[config.mk]
export PLATFORM = ihp-sg13g2
export DESIGN_NAME = endstop_emulator
export DESIGN_NICKNAME = d
export VERILOG_FILES = /design/src/rtl/endstop_emulator_pkg.sv /design/src/rtl/endstop_emulator_pos_trip_compare.sv /design/src/rtl/endstop_emulator.sv
export SDC_FILE = /design/constraint.sdc
export NUM_CORES = 1
export LEC_CHECK = 0
export ABC_AREA = 1
export BUFFER_PORTS_ARGS = -buffer_cell sg13g2_buf_2
export CAP_MARGIN = 0
export CELL_PAD_IN_SITES_DETAIL_PLACEMENT = 0
export CELL_PAD_IN_SITES_GLOBAL_PLACEMENT = 1
export CORE_ASPECT_RATIO = 0.5
export CORE_MARGIN = 24
export CORE_UTILIZATION = 40
export CTS_CLUSTER_DIAMETER = 30
export DETAILED_ROUTE_END_ITERATION = 8
export PLACE_DENSITY = 0.86
export SLEW_MARGIN = 20
export SYNTH_ARGS = -nofsm -noshare
export SYNTH_HDL_FRONTEND = slang
export SYNTH_SLANG_ARGS = --single-unit
[constraint.sdc]
create_clock -name clk -period 2.87 [get_ports clk]
set_input_delay 0.574 -clock clk [delete_from_list [all_inputs] [get_ports clk]]
set_output_delay 0.574 -clock clk [all_outputs]
set_load 0.01 [all_outputs]
[src/rtl/endstop_emulator_pkg.sv]
// -----------------------------------------------------------------------------
// endstop_emulator_pkg
// Shared types and constants for the virtual endstop source and its position
// compare helper.
//   state_e        : burst FSM states (IDLE, BOUNCE, LOCKOUT)
//   SEL_*          : position-source select codes for mux_select
//   DEF_CNT_W      : default width of the bounce period timer
//   DEF_BURST_W    : default width of the burst length / toggle counters
// -----------------------------------------------------------------------------
package endstop_emulator_pkg;

  typedef enum logic [1:0] {
    IDLE    = 2'd0,
    BOUNCE  = 2'd1,
    LOCKOUT = 2'd2
  } state_e;

  localparam logic [1:0] SEL_ZERO = 2'd0;
  localparam logic [1:0] SEL_X    = 2'd1;
  localparam logic [1:0] SEL_Y    = 2'd2;
  localparam logic [1:0] SEL_Z    = 2'd3;

  localparam int DEF_CNT_W   = 16;
  localparam int DEF_BURST_W = 8;

endpackage

[src/rtl/endstop_emulator_pos_trip_compare.sv]
// -----------------------------------------------------------------------------
// pos_trip_compare
// Selects an axis position and compares it (signed) against a trip point,
// producing the line level the endstop should settle to. Purely combinational,
// so it can be reused by the endstop input path for soft limits.
//   x, y, z     in  32  signed axis positions
//   mux_select  in  2   0 = constant 0, 1 = x, 2 = y, 3 = z
//   trip        in  32  signed trip point
//   direction   in  1   1: triggered when pos >= trip, 0: when pos <= trip
//   polarity    in  1   line level meaning "triggered"
//   target      out 1   polarity when triggered, ~polarity otherwise
// -----------------------------------------------------------------------------
module pos_trip_compare
  import endstop_emulator_pkg::*;
(
  input  logic [31:0] x,
  input  logic [31:0] y,
  input  logic [31:0] z,
  input  logic [1:0]  mux_select,
  input  logic [31:0] trip,
  input  logic        direction,
  input  logic        polarity,
  output logic        target
);

  logic [31:0] pos_s;
  logic        triggered_s;

  // Position source select.
  always_comb begin
    pos_s = 32'd0;
    case (mux_select)
      SEL_ZERO: pos_s = 32'd0;
      SEL_X:    pos_s = x;
      SEL_Y:    pos_s = y;
      SEL_Z:    pos_s = z;
      default:  pos_s = 32'd0;
    endcase
  end

  // Signed trip compare; equality counts as triggered in both directions.
  always_comb begin
    triggered_s = 1'b0;
    if (direction) begin
      triggered_s = ($signed(pos_s) >= $signed(trip));
    end else begin
      triggered_s = ($signed(pos_s) <= $signed(trip));
    end
    target = triggered_s ? polarity : ~polarity;
  end

endmodule

[src/rtl/endstop_emulator.sv]
// -----------------------------------------------------------------------------
// endstop_emulator
// Virtual endstop source. Drives sig_out to the level selected by the position
// compare, adding a deterministic bounce burst (2N+1 toggles, each level held
// P cycles) followed by a P-cycle lockout on every level change.
//   clk, reset     in   single clock, synchronous active-high reset
//   x, y, z        in   signed axis positions
//   mux_select     in   position source select
//   enable         in   gates entry into a new burst only
//   trip           in   signed trip point
//   direction      in   compare direction
//   polarity       in   triggered line level
//   bounce_pairs   in   N, extra toggle pairs per transition
//   bounce_period  in   P, cycles per intermediate level (0 behaves as 1)
//   sig_out        out  emulated raw endstop line (registered)
//   busy           out  high while in BOUNCE or LOCKOUT
//   toggles        out  toggles emitted in the current or last burst
//   transitions    out  completed transitions since reset (wrapping)
// -----------------------------------------------------------------------------
module endstop_emulator
  import endstop_emulator_pkg::*;
#(
  parameter int CNT_W   = DEF_CNT_W,
  parameter int BURST_W = DEF_BURST_W
) (
  input  logic               clk,
  input  logic               reset,
  input  logic [31:0]        x,
  input  logic [31:0]        y,
  input  logic [31:0]        z,
  input  logic [1:0]         mux_select,
  input  logic               enable,
  input  logic [31:0]        trip,
  input  logic               direction,
  input  logic               polarity,
  input  logic [BURST_W-1:0] bounce_pairs,
  input  logic [CNT_W-1:0]   bounce_period,
  output logic               sig_out,
  output logic               busy,
  output logic [BURST_W-1:0] toggles,
  output logic [31:0]        transitions
);

  state_e             state_q,       state_d;
  logic               sig_q,         sig_d;
  logic               busy_q,        busy_d;
  logic [BURST_W-1:0] toggles_q,     toggles_d;
  logic [BURST_W:0]   remaining_q,   remaining_d;
  logic [CNT_W-1:0]   timer_q,       timer_d;
  logic [CNT_W-1:0]   reload_q,      reload_d;
  logic [31:0]        transitions_q, transitions_d;

  logic               target_s;
  logic [CNT_W-1:0]   reload_s;

  pos_trip_compare u_cmp (
    .x          (x),
    .y          (y),
    .z          (z),
    .mux_select (mux_select),
    .trip       (trip),
    .direction  (direction),
    .polarity   (polarity),
    .target     (target_s)
  );

  // Timer reload value P-1, with P = 0 behaving like P = 1.
  always_comb begin
    if (bounce_period == {CNT_W{1'b0}}) begin
      reload_s = {CNT_W{1'b0}};
    end else begin
      reload_s = bounce_period - CNT_W'(1);
    end
  end

  // Burst FSM next-state and counter logic. N and P are only looked at on the
  // IDLE exit edge; afterwards the latched reload and remaining count rule.
  always_comb begin
    state_d       = state_q;
    sig_d         = sig_q;
    toggles_d     = toggles_q;
    remaining_d   = remaining_q;
    timer_d       = timer_q;
    reload_d      = reload_q;
    transitions_d = transitions_q;

    case (state_q)
      IDLE: begin
        if (enable && (target_s != sig_q)) begin
          sig_d       = ~sig_q;
          toggles_d   = BURST_W'(1);
          remaining_d = {bounce_pairs, 1'b0};
          timer_d     = reload_s;
          reload_d    = reload_s;
          if (bounce_pairs == {BURST_W{1'b0}}) begin
            state_d = LOCKOUT;
          end else begin
            state_d = BOUNCE;
          end
        end else begin
          state_d = IDLE;
        end
      end

      BOUNCE: begin
        if (timer_q != {CNT_W{1'b0}}) begin
          timer_d = timer_q - CNT_W'(1);
        end else if (remaining_q != {(BURST_W+1){1'b0}}) begin
          sig_d       = ~sig_q;
          toggles_d   = toggles_q + BURST_W'(1);
          remaining_d = remaining_q - (BURST_W+1)'(1);
          timer_d     = reload_q;
          // Last toggle of the burst lands on the latched target level.
          if (remaining_q == (BURST_W+1)'(1)) begin
            state_d = LOCKOUT;
          end else begin
            state_d = BOUNCE;
          end
        end else begin
          // Not reachable in normal operation; recover into the lockout.
          timer_d = reload_q;
          state_d = LOCKOUT;
        end
      end

      LOCKOUT: begin
        if (timer_q != {CNT_W{1'b0}}) begin
          timer_d = timer_q - CNT_W'(1);
        end else begin
          transitions_d = transitions_q + 32'd1;
          state_d       = IDLE;
        end
      end

      default: begin
        state_d = IDLE;
      end
    endcase

    busy_d = (state_d != IDLE);
  end

  // State and output registers with synchronous reset.
  always_ff @(posedge clk) begin
    if (reset) begin
      state_q       <= IDLE;
      sig_q         <= ~polarity;
      busy_q        <= 1'b0;
      toggles_q     <= {BURST_W{1'b0}};
      remaining_q   <= {(BURST_W+1){1'b0}};
      timer_q       <= {CNT_W{1'b0}};
      reload_q      <= {CNT_W{1'b0}};
      transitions_q <= 32'd0;
    end else begin
      state_q       <= state_d;
      sig_q         <= sig_d;
      busy_q        <= busy_d;
      toggles_q     <= toggles_d;
      remaining_q   <= remaining_d;
      timer_q       <= timer_d;
      reload_q      <= reload_d;
      transitions_q <= transitions_d;
    end
  end

  assign sig_out     = sig_q;
  assign busy        = busy_q;
  assign toggles     = toggles_q;
  assign transitions = transitions_q;

endmodule
; Word level (Yosys, flattened, before mapping)
; Cells that the tools add are included.
[word_totals]
regBits = 85
inputBits = 159
out_inout_bits = 42
wordCells = 76
[classes]
n_addsub = 5
n_lt_le_gt_ge = 2
eq_ne = 14
n_mux = 28
bitwise_logic = 3
reduce_logical = 16
[op_table]
columns = op, count
row1 = $pmux 32 s4, 1
row2 = $mux 16, 4
row3 = $pmux 16 s3, 1
row4 = $add 32x1->32 const B, 1
row5 = $ge 32x32->1, 1
row6 = $le 32x32->1, 1
row7 = $sub 16x1->16 const B, 2
row8 = $mux 9, 3
row9 = $mux 8, 3
row10 = $pmux 9 s2, 1
row11 = $logic_not 16->1, 1
row12 = $pmux 8 s2, 1
row13 = $reduce_bool 16->1, 1
row14 = $mux 2, 6
row15 = $eq 9x1->1 const B, 1
row16 = $ne 3x3->1 const B, 3
row17 = $reduce_bool 9->1, 1
row18 = $sub 9x1->9 const B, 1
row19 = $add 8x1->8 const B, 1
row20 = $logic_not 8->1, 1
row21 = $ne 2x2->1 const B, 4
row22 = $reduce_and 4->1, 2
row23 = $eq 2x2->1 const B, 3
row24 = $mux 1, 6
row25 = 11 further kinds, 18

; Longest topological paths before layout
; Gate-level depths: netlist of run 1.
[logic_depth]
word_depth = 10
mapped_depth = 30
mapped_depth_nobuf = 29

; By module
; Synthesis of run 1 repeated with hierarchy kept, for this count alone.
[hier_totals]
hier_cells = 878
hier_area_um2 = 11096.3
[by_module_without_submodules]
columns = module, instances, cells_each, area_per_inst_um2, seq_area_each_um2
row1 = endstop_emulator, 1, 593, 8540.1, 4164.0
row2 = pos_trip_compare, 1, 285, 2556.2, 0.0

; Least setup slack after synthesis of run 1
; OpenSTA, ideal clock, no wires.
[synth_timing]
path_kind = in2reg
startpoint = input mux_select[1]
endpoint = register remaining_q[1]
setup_time_ps = 118
arrival_time_ps = 2560
required_time_ps = 2752
path_slack_ps = 193
cell_stages = 23
n_path_buf = 5
cell_sequence = buf_2 -> nor2_1 -> buf_2 -> buf_2 -> nand2_1 -> nand3_1 -> nand2b_1 -> nand4_1 -> nor2_1 -> nand2_1 -> nor4_1 -> nand2_1 -> nand2_1 -> nand2_1 -> nand2_1 -> nand3_1 -> nand2_1 -> nand3_1 -> buf_4 -> nand2_1 -> buf_2 -> nand2_1 -> nor2b_1
[synth_between]
elab_chain_len = 9
word_cells_on_any_way = 13
classes_between = order compare: 2 / eq/ne: 5 / mux: 3 / reduce/logical: 3
[synth_rtl]
columns = item, line
row1 = start: declaration, endstop_emulator.sv:31  ; input logic [1:0] mux_select,
row2 = $eq 2x2->1 (tied with other cells), endstop_emulator_pos_trip_compare.sv:32  ; case (mux_select)
row3 = $pmux 32 s4 *, endstop_emulator_pos_trip_compare.sv:32
row4 = $le 32x32->1 / $ge 32x32->1 (equally long branches), "endstop_emulator_pos_trip_compare.sv:47, endstop_emulator_pos_trip_compare.sv:45"
row5 = $mux 1 *, endstop_emulator_pos_trip_compare.sv:44  ; if (direction) begin
row6 = $mux 1 *, endstop_emulator_pos_trip_compare.sv:49  ; target = triggered_s ? polarity : ~polarity;
row7 = $ne 1x1->1 *, endstop_emulator.sv:89  ; if (enable && (target_s != sig_q)) begin
row8 = $logic_and 1x1->1 *, endstop_emulator.sv:89
row9 = $ne 2x2->1 (no line) *, n/a
row10 = $reduce_and 4->1 (no line) *, n/a
row11 = end signal: assignment, endstop_emulator.sv:150  ; remaining_q <= {(BURST_W+1){1'b0}};
row12 = end signal: assignment, endstop_emulator.sv:159  ; remaining_q <= remaining_d;
row13 = end: declaration, endstop_emulator.sv:48  ; logic [BURST_W:0] remaining_q, remaining_d;
; Every way passes the cells marked *; elsewhere a longest branch is shown, timed or not.
; A chain may end at the register's enable or synchronous reset.

; Worst setup path after layout of run 1
[layout_timing]
startpoint = register timer_q[2]
endpoint = register timer_q[2]
[layout_between]
elab_chain_len = 3
word_cells_on_any_way = 7
classes_between = add/sub: 1 / eq/ne: 1 / mux: 3 / reduce/logical: 2
[layout_rtl]
columns = item, line
row1 = start: declaration, endstop_emulator.sv:49  ; logic [CNT_W-1:0] timer_q, timer_d;
row2 = start signal: assignment, endstop_emulator.sv:151  ; timer_q <= {CNT_W{1'b0}};
row3 = start signal: assignment, endstop_emulator.sv:160  ; timer_q <= timer_d;
row4 = $sub 16x1->16 / $reduce_bool 16->1 (equally long branches), n/a
row5 = $mux 16 (tied with other cells), endstop_emulator.sv:127  ; if (timer_q != {CNT_W{1'b0}}) begin
row6 = $pmux 16 s3 / $reduce_and 3->1 (equally long branches), n/a
; Parallel ways exist; a longest one is shown, timed or not. The select of a mux whose other input is x is not followed.

==> results of run 1 <==
[Yosys cell counts (all sizes together)]
| library cell | n | area (sq um) |
|---|---|---|
| xor2 | 3 | 43.5 |
| nand4 | 11 | 120 |
| tiehi | 1 | 7.26 |
| buf | 38 | 401 |
| inv | 124 | 679 |
| nor2 | 157 | 1190 |
| nand2 | 201 | 1510 |
| nor4 | 6 | 65.3 |
| nor2b | 94 | 871 |
| or2 | 3 | 27.2 |
| o21ai | 38 | 345 |
| and3 | 4 | 50.8 |
| nand3 | 63 | 572 |
| nand3b | 4 | 50.8 |
| dlygate4sd2 | 1 | 14.5 |
| nand2b | 6 | 54.4 |
| a22oi | 5 | 54.2 |
| dfrbpq | 85 | 4160 |
| a221oi | 21 | 305 |
| nor3 | 54 | 526 |
| and2 | 4 | 36.3 |
| xnor2 | 2 | 29.0 |
| and4 | 1 | 14.5 |
| a21oi | 62 | 562 |
| a21o | 4 | 50.8 |
[layer usage]
| metal | vias up | part of all wire, % | GRT usage, % |
|---|---|---|---|
| Metal5 | - | 0 | 0 |
| Metal4 | 0 | 2.7 | 0 |
| Metal3 | 130 | 40 | 12.3 |
| Metal1 | 3994 | - | - |
| Metal2 | 3310 | 57 | 22.1 |
[worst paths after layout]
check,from,to,slack [ns]
setup / recovery,timer_q[2],timer_q[2],0.14
hold / removal,transitions[22],transitions[22],0.30
setup reg to reg,timer_q[2],timer_q[2],0.14
hold reg to reg,transitions[22],transitions[22],0.30
[cell families (layout without fill, tap and decap cells)]
logic type | Yosys count | in the layout | share of synthesized area (%)
and+or+nand+nor | 608 | 608 | 43.3
buffers and inverters | 163 | 497 | 9.32
AOI/OAI and AO/OA | 130 | 130 | 11.2
DFF | 85 | 85 | 35.5
xor gates and xnor gates | 5 | 5 | 0.618
other | 1 | 85 | 0.0618
[critical path, delay by kind of cell (launching register included)]
| kind | cells | cell delay [ns] |
|---|---|---|
| flip-flops | 1 | 0.20 |
| AO/OA/AOI/OAI | 1 | 0.07 |
| AND/OR/NAND/NOR | 4 | 0.28 |
| buffers and inverters | 30 | 2.05 |
[cell type report]
class,count,area share (%)
clock buffers,17,4.75
multi-input cells,743,41.3
flip-flops and latches,85,26.4
inverters,124,4.31
clock inverters,11,0.379
tie cells,85,3.91
repair buffers,345,18.9
[sequential cells by signal, summed over array words and instances, names as in the netlist]
name,count
transitions,32
reload_q,16
timer_q,16
remaining_q,9
toggles,8
state_q,2
busy,1
sig_out,1
[through the flow]
| stage | cells | setup slack, ns |
|---|---|---|
| CTS | 1362 | 0.164 |
| floorplan | 1076 | 0.193 |
| finish | 1410 | 0.144 |
| global placement | 1334 | -0.0161 |
| detailed placement | 1334 | -0.130 |
| global route | 1410 | -0.0683 |
[what timing repair did]
| item | CTS | global route |
|---|---|---|
| endpoints found under the setup margin | 0 | 55 |
| endpoints found under the hold margin | 0 | 0 |
| gates resized for setup | 0 | 14 |
| setup buffers | 0 | 48 |
[power breakdown]
group / switching [mW] / total [mW] / internal [mW]
clock network: 0.397 / 1.24 / 0.845
registers: 0.0590 / 1.85 / 1.80
logic: 0.564 / 1.04 / 0.475
==> impl_metrics.toml, run 1 <==
[outcome]
violations = "fanout limit"
outcome = "complete, but fails checks"

[setup_path]
worstSetupEndpointType = "flop"
crit_slowest_cell = "dfrbpq_1"
worst_path_most_repeated_cell = "buf_1"
crit_fanout = 3
cp.required_ns = 3.05
slowest_delay_ns = 0.20
worstSetupPathType = "flop to flop"
start_kind = "flop"
reg2reg_depth = 35
critical_path_arrival_ns = 2.91

[worst_hold_path]
holdPathStages = 2
hp-class = "flop to flop"

[global_routing]
grt_pass1_wl_microns = 48100
grtUsageTotal_pct = 8.32
grt_pass1_vias = 7398
overflow = 0
antenna_found_initial = 0
grt_start_max_net_pins = 17

[pwr]
p_leak_nw = 862
power_mw = 4.14
peakVddDrop_mv = 8.66
p_per_area_nw_per_um2 = 262

[floorplanning]
num_rows = 31
start_util_pct = 41.4
core_area_sq_um = 28300
die_h_microns = 169
num_tap_cells = 0
ios = 201
die_w_microns = 290
design.die.area_sq_um = 49100

[detailed_routing]
wl_metal3_microns = 12800
routedWlPerCell_microns = 22.6
dr.first_iter.drc_count = 424
ant_nets = 0
dr.pass1.iters = 4
drc = 0
route.final.wire_length_microns = 31800
vias = 7434
vias_per_cell = 5.27
drt-metal2-wl_microns = 18200
route.metal4.wl_microns = 853

[cells_and_area]
nets = 1560
syn2layout_area_growth_pct = 34.5
antenna_cells = 0
design_area_sq_um = 15800
mostFrequentLayoutCells = "218 x buf_2, 188 x nand2_1, 143 x nor2_1"
num-fill-cells = 1688
drive_gt1_share_pct = 20.7
multi_input_area_sq_um = 6520
final_util_pct = 55.7
final_common_cell = "buf_2"
seqCellArea_sq_um = 4170

[logic_synthesis]
ys_seq_area_share_pct = 35.5
netlist_area_sq_um = 11700
ys_types = 33
yosysWarnings = 1
avgSynthCellArea_sq_um = 11.8
synthCells = 992
synth_seq_cells = 85

[clock_network]
cts_inserted_buffers = 17
cts-root-buf = "buf_8"
clock_path_buffers = 2
path_clk_slew_ns = 0.03
clock-sinks = 85
clkLatencyLatePin_ns = 0.30
cts_tree = "built"
holdBufCountCts = 0
htreeDepth = 4

[place]
port_buffers = 200
gp_congestion = 0.591
dpl_cell_area_sq_um = 14600
dpl.hpwl_microns = 26800

[timing]
period_share_pct = 95.0
whs_ns = 0.302
drv_fanout = 1
min_period_ns = 2.73
tns_ns = 0
hold_viol = 0
fmax_mhz = 367
drv_slew = 0
finalSetupViolCount = 0
rsz0062_at_grt = "true"
tightestPinTransition_ns = 0.325
slew_headroom_pct = 87.0
finalClockSkew_ns = 0.00389

[job]
cap_violations = 0
(Power assumes the default switching activity.)
==> inputs of run 2 (changes only) <==
--- a/config.mk
+++ b/config.mk
@@ -11,11 +11,11 @@
 export CELL_PAD_IN_SITES_DETAIL_PLACEMENT = 0
 export CELL_PAD_IN_SITES_GLOBAL_PLACEMENT = 1
 export CORE_ASPECT_RATIO = 0.5
-export CORE_MARGIN = 24
-export CORE_UTILIZATION = 40
+export CORE_MARGIN = 25
+export CORE_UTILIZATION = 30
 export CTS_CLUSTER_DIAMETER = 30
 export DETAILED_ROUTE_END_ITERATION = 8
-export PLACE_DENSITY = 0.86
+export PLACE_DENSITY = 0.67
 export SLEW_MARGIN = 20
 export SYNTH_ARGS = -nofsm -noshare
 export SYNTH_HDL_FRONTEND = slang
==> impl_metrics.toml, run 2 (synthesized netlist as in run 1, its figures left out) <==
[setup_path]
critical-path-top-delay-family = "simple AND/OR/NAND/NOR gates"
crit_slowest_cell = "a221oi_1"
critical_path_arrival_ns = 2.71
endpoint = "timer_q[14]"
slowest_delay_ns = 0.23
r2r-end = "transitions[31]"
path_cells = "buf_2 -> inv_1 -> nor2_2 -> buf_8 -> buf_8 -> buf_1 -> a221oi_1 -> nor2_1 -> nor2_1 -> nand4_1 -> nor4_1 -> nand4_1 -> nand2_1 -> nand3_1 -> nand3_1 -> nand2_1 -> buf_1 -> nand3_1 -> buf_2 -> nand2_2 -> buf_8 -> nand2_1 -> nand2_1 -> nor2b_1"
start_kind = "input port"
cp.required_ns = 2.96
crit_start = "mux_select[0]"
rrSetupSlack_ns = 0.28
worst_path_most_repeated_cell = "nand2_1"
path_buf_inv = 8
reg2reg_depth = 27
worstSetupEndpointType = "flop"
cp_num_cells = 24
r2r_start = "timer_q[0]"
worstSetupPathType = "input port to flop"
crit_fanout = 8

[cells_and_area]
nets = 1539
final_util_pct = 41.4
final_common_cell = "buf_2"
mostFrequentLayoutCells = "215 x buf_2, 186 x nand2_1, 142 x nor2_1"
drive_gt1_share_pct = 21.1
num-fill-cells = 2542
final_cell_count_no_fill = 1389
antenna_cells = 0
design_area_sq_um = 15700
syn2layout_area_growth_pct = 34.0
largest_register_ffs = 32

[floorplanning]
num_rows = 36
start_util_pct = 30.9
num_tap_cells = 0
ios = 201
core_area_sq_um = 38000
design.die.area_sq_um = 62600
die_h_microns = 190
die_w_microns = 330

[clock_network]
clkLatencyLatePin_ns = 0.22
htreeDepth = 4
clock_path_buffers = 2
path_clk_slew_ns = 0.02
cts_tree = "built"
cts_inserted_buffers = 17
cts-root-buf = "buf_16"
clock-sinks = 85

[detailed_routing]
routedWlPerCell_microns = 23.4
dr.pass1.iters = 4
dr.first_iter.drc_count = 368
route.final.wire_length_microns = 32500
ant_nets = 0
vias = 7109
drc = 0
vias_per_cell = 5.12

[timing]
finalSetupViolCount = 0
period_share_pct = 91.3
whs_ns = 0.298
drv_fanout = 1
finalClockSkew_ns = 0.00384
drv_slew = 0
min_period_ns = 2.62
tns_ns = 0
tightestPinTransition_ns = 0.279
hold_viol = 0
setup_slack_ns = 0.250
slew_headroom_pct = 88.9
fmax_mhz = 382

[pwr]
power_mw = 4.08
p_per_area_nw_per_um2 = 259
p_leak_nw = 1450
switchingPower_mw = 0.987
peakVddDrop_mv = 4.37
p_clk_share_pct = 31.1
power_frac_comb_pct = 23.4
p_int_mw = 3.09
pwr-share-seq_pct = 45.4
sw_frac_of_total_pct = 24.2

[global_routing]
antenna_found_initial = 0
grt_start_max_net_pins = 17
overflow = 0
grt_pass1_wl_microns = 49200
grtUsageTotal_pct = 6.77
grt_pass1_vias = 7353

[outcome]
outcome = "complete, but fails checks"
violations = "fanout limit"

[place]
dp_slack_ns = -0.106
dp.cells = 1357
gp_congestion = 0.577
dpl_cell_area_sq_um = 14800
dpl.hpwl_microns = 27800
port_buffers = 200

[job]
cap_violations = 0

[worst_hold_path]
min-delay-start = "reload_q[1]"
hp-class = "flop to flop"
run 2: changes by cell type in the layout (fill, tap and decap cells not counted), moves of 2 or more:
cell	before	now
buf_1	120	94
buf_8	5	9
nor3_1	44	48
nor3_2	10	6
buf_2	218	215
buf_4	3	6
dfrbpq_1	83	85
dfrbpq_2	2	0
nand2_1	188	186
nand2_2	13	15
run 2: timing repair:
item | in CTS | in global routing
setup buffers | 0 | 4
gates resized for setup | 0 | 9
endpoints found under the hold margin | 0 | 0
endpoints found under the setup margin | 0 | 62
hold buffers | 0 | 0
run 2: tightest hold or removal path: stages (launching register included):
cell      delay [ns]
dfrbpq_1        0.17
a21oi_1         0.06
nor2_1          0.03
run 2: area by class of cell:
class / instances / area, sq um / share of cell area (%)
clock buffer: 17 / 771 / 4.90
clock inverter: 11 / 59.9 / 0.381
tie: 85 / 617 / 3.92
inverter: 124 / 680 / 4.33
multi-input combinational: 743 / 6500 / 41.3
timing repair buffer: 324 / 2930 / 18.6
sequential: 85 / 4160 / 26.5
run 2: power groups by stage:
stage          Sequential, mW  Combinational, mW  Clock, mW
2_1_floorplan            1.86              0.619          0
3_3_place_gp             1.86              0.938          0
3_5_place_dp             1.87              0.946          0
4_1_cts                  1.85              0.950       1.30
5_1_grt                  1.87               1.09       1.35
6_report                 1.85              0.956       1.27
run 2: per-layer routing:
metal	up-vias	share of wire [%]	routed length [microns]	global-route usage, %
Metal4	0	2.1	688	0.0616
Metal1	3959	-	-	-
Metal5	-	0	0	0
Metal2	3062	57	18400	17.6
Metal3	88	41	13300	10.2
run 2: how the worst min path moves through the flow:
| stage | to | slack [ns] | depth (start not counted) |
|---|---|---|---|
| 2_1_floorplan | reload_q[0] | 0.28 | 2 |
| 3_3_place_gp | transitions[22] | 0.29 | 2 |
| 3_5_place_dp | reload_q[12] | 0.29 | 2 |
| 4_1_cts | reload_q[1] | 0.30 | 2 |
| 5_1_grt | reload_q[1] | 0.31 | 2 |
| 6_report | reload_q[1] | 0.30 | 2 |
==> inputs of run 3 (changes only) <==
--- a/config.mk
+++ b/config.mk
@@ -16,6 +16,7 @@
 export CTS_CLUSTER_DIAMETER = 30
 export DETAILED_ROUTE_END_ITERATION = 8
 export PLACE_DENSITY = 0.67
+export SETUP_SLACK_MARGIN = 0.4
 export SLEW_MARGIN = 20
 export SYNTH_ARGS = -nofsm -noshare
 export SYNTH_HDL_FRONTEND = slang
==> constraint.sdc (replaced) <==
create_clock -name clk -period 3 [get_ports clk]
set_input_delay 0.6 -clock clk [delete_from_list [all_inputs] [get_ports clk]]
set_output_delay 0.6 -clock clk [all_outputs]
set_load 0.01 [all_outputs]
==> impl_metrics.toml, run 3 (synthesized netlist as in run 1, its figures left out) <==
[outcome]
outcome = "complete, but fails checks"
violations = "fanout limit"

[job]
cap_violations = 0

[global_routing]
antenna_found_initial = 0
grt_pass1_wl_microns = 47900
overflow = 0
grt_pass1_vias = 7257
grtUsageTotal_pct = 6.56
grt_start_max_net_pins = 17

[floorplanning]
num_tap_cells = 0
start_util_pct = 30.9
die_w_microns = 330
ios = 201
design.die.area_sq_um = 62600
core_area_sq_um = 38000
num_rows = 36
die_h_microns = 190

[clock_network]
cts_tree = "built"
clock-sinks = 85
clkLatencyLatePin_ns = 0.22
htreeDepth = 4
cts-root-buf = "buf_16"
holdBufCountCts = 0
clock_path_buffers = 2
path_clk_slew_ns = 0.02
cts_inserted_buffers = 17

[timing]
finalSetupViolCount = 0
hold_viol = 0
slew_headroom_pct = 86.0
drv_slew = 0
rsz0062_at_grt = "true"
fmax_mhz = 380
period_share_pct = 87.7
min_period_ns = 2.63
drv_fanout = 1
tightestPinTransition_ns = 0.352
whs_ns = 0.296
setup_slack_ns = 0.368
finalClockSkew_ns = 0.00719

[detailed_routing]
route.final.wire_length_microns = 32800
ant_nets = 0
drc = 0
dr.pass1.iters = 5
dr.first_iter.drc_count = 358
route.metal4.wl_microns = 757
drt-metal2-wl_microns = 19500
routedWlPerCell_microns = 22.6
wl_metal3_microns = 12600
vias = 7388
vias_per_cell = 5.09

[cells_and_area]
nets = 1602
design_area_sq_um = 17200
mostFrequentLayoutCells = "215 x buf_2, 147 x nand2_1, 141 x buf_1"
antenna_cells = 0
final_common_cell = "buf_2"
drive_gt1_share_pct = 30.2
largest_register_ffs = 32
syn2layout_area_growth_pct = 46.8

[place]
port_buffers = 200
dpl.hpwl_microns = 26200
dp_slack_ns = -0.0893
gp_congestion = 0.556
dpl_cell_area_sq_um = 14400

[pwr]
p_leak_nw = 1380
peakVddDrop_mv = 7.66
p_per_area_nw_per_um2 = 241

[setup_path]
crit_fanout = 7
r2r-end = "transitions[29]"
worstSetupEndpointType = "flop"
rrSetupSlack_ns = 0.45
worstSetupPathType = "input port to flop"
cp.required_ns = 3.09
r2r_start = "timer_q[1]"
start_kind = "input port"
reg2reg_depth = 28
critical_path_arrival_ns = 2.72

[worst_hold_path]
hold_end = "reload_q[4]"
min-delay-start = "reload_q[4]"
hp-class = "flop to flop"
holdPathStages = 2
## run 3: how the worst max path moves through the flow
stage               cells after the start              from  slack [ns]         endpoint
finish                                 25     mux_select[0]        0.37       state_q[1]
global route                           28        timer_q[1]        0.13  transitions[29]
CTS                                    27        timer_q[0]        0.41  transitions[31]
detailed placement                     24     mux_select[0]       -0.09     reload_q[10]
global placement                       24     mux_select[0]       -0.05     reload_q[10]
floorplan                              26  bounce_period[1]        0.43      timer_q[13]
## run 3: metrics by stage
step | util, % | total power, mW | instances | setup TNS (ns)
2_1_floorplan | - | 2.37 | 1076 | 0
3_3_place_gp | 38.0 | 2.64 | 1316 | -0.266
3_5_place_dp | 38.0 | 2.64 | 1316 | -1.90
4_1_cts | 41.2 | 3.91 | 1375 | 0
5_1_grt | 45.4 | 4.37 | 1452 | 0
6_report | 45.4 | 4.16 | 1452 | 0
## run 3: layout make-up
| type | instances | area (sq um) |
|---|---|---|
| Fill cell | 2460 | 20700 |
| Multi-Input combinational cell | 743 | 7020 |
| Sequential cell | 85 | 4170 |
| Timing Repair Buffer | 387 | 3880 |
| Clock buffer | 17 | 771 |
| Inverter | 124 | 709 |
| Tie cell | 85 | 617 |
| Clock inverter | 11 | 59.9 |
## run 3: what timing repair did
item                                    in CTS  in global routing
pin swaps                                   20                 55
setup buffers                               31                 77
endpoints found under the hold margin        0                  0
resized for setup                           34                179
endpoints found under the setup margin      63                 71
## run 3: report_power, final
group	switching (mW)	internal (mW)	total, mW
Clock	0.376	0.828	1.20
Combinational	0.588	0.590	1.18
Sequential	0.0559	1.72	1.78
Total	1.02	3.14	4.16
## run 3: routing by layer
metal	share of wire (%)	global-route usage [%]
Metal2	59	17.4
Metal3	38	9.59
Metal4	2.3	0.0684
Metal5	0	0
## run 3: worst max-delay path: stages
cell	delay (ns)
buf_16	0.06
inv_4	0.03
nand2_2	0.05
buf_2	0.09
buf_8	0.08
nor2b_1	0.06
a221oi_1	0.07
buf_1	0.10
a22oi_1	0.10
nand3_1	0.13
inv_1	0.05
nand3_1	0.17
nor4_2	0.19
nand2_2	0.08
nand2_2	0.05
nand2_2	0.06
nand2_1	0.04
nand3_1	0.08
nand2_2	0.07
nand3_1	0.12
buf_2	0.12
buf_8	0.10
buf_16	0.08
or2_1	0.10
a21oi_1	0.06
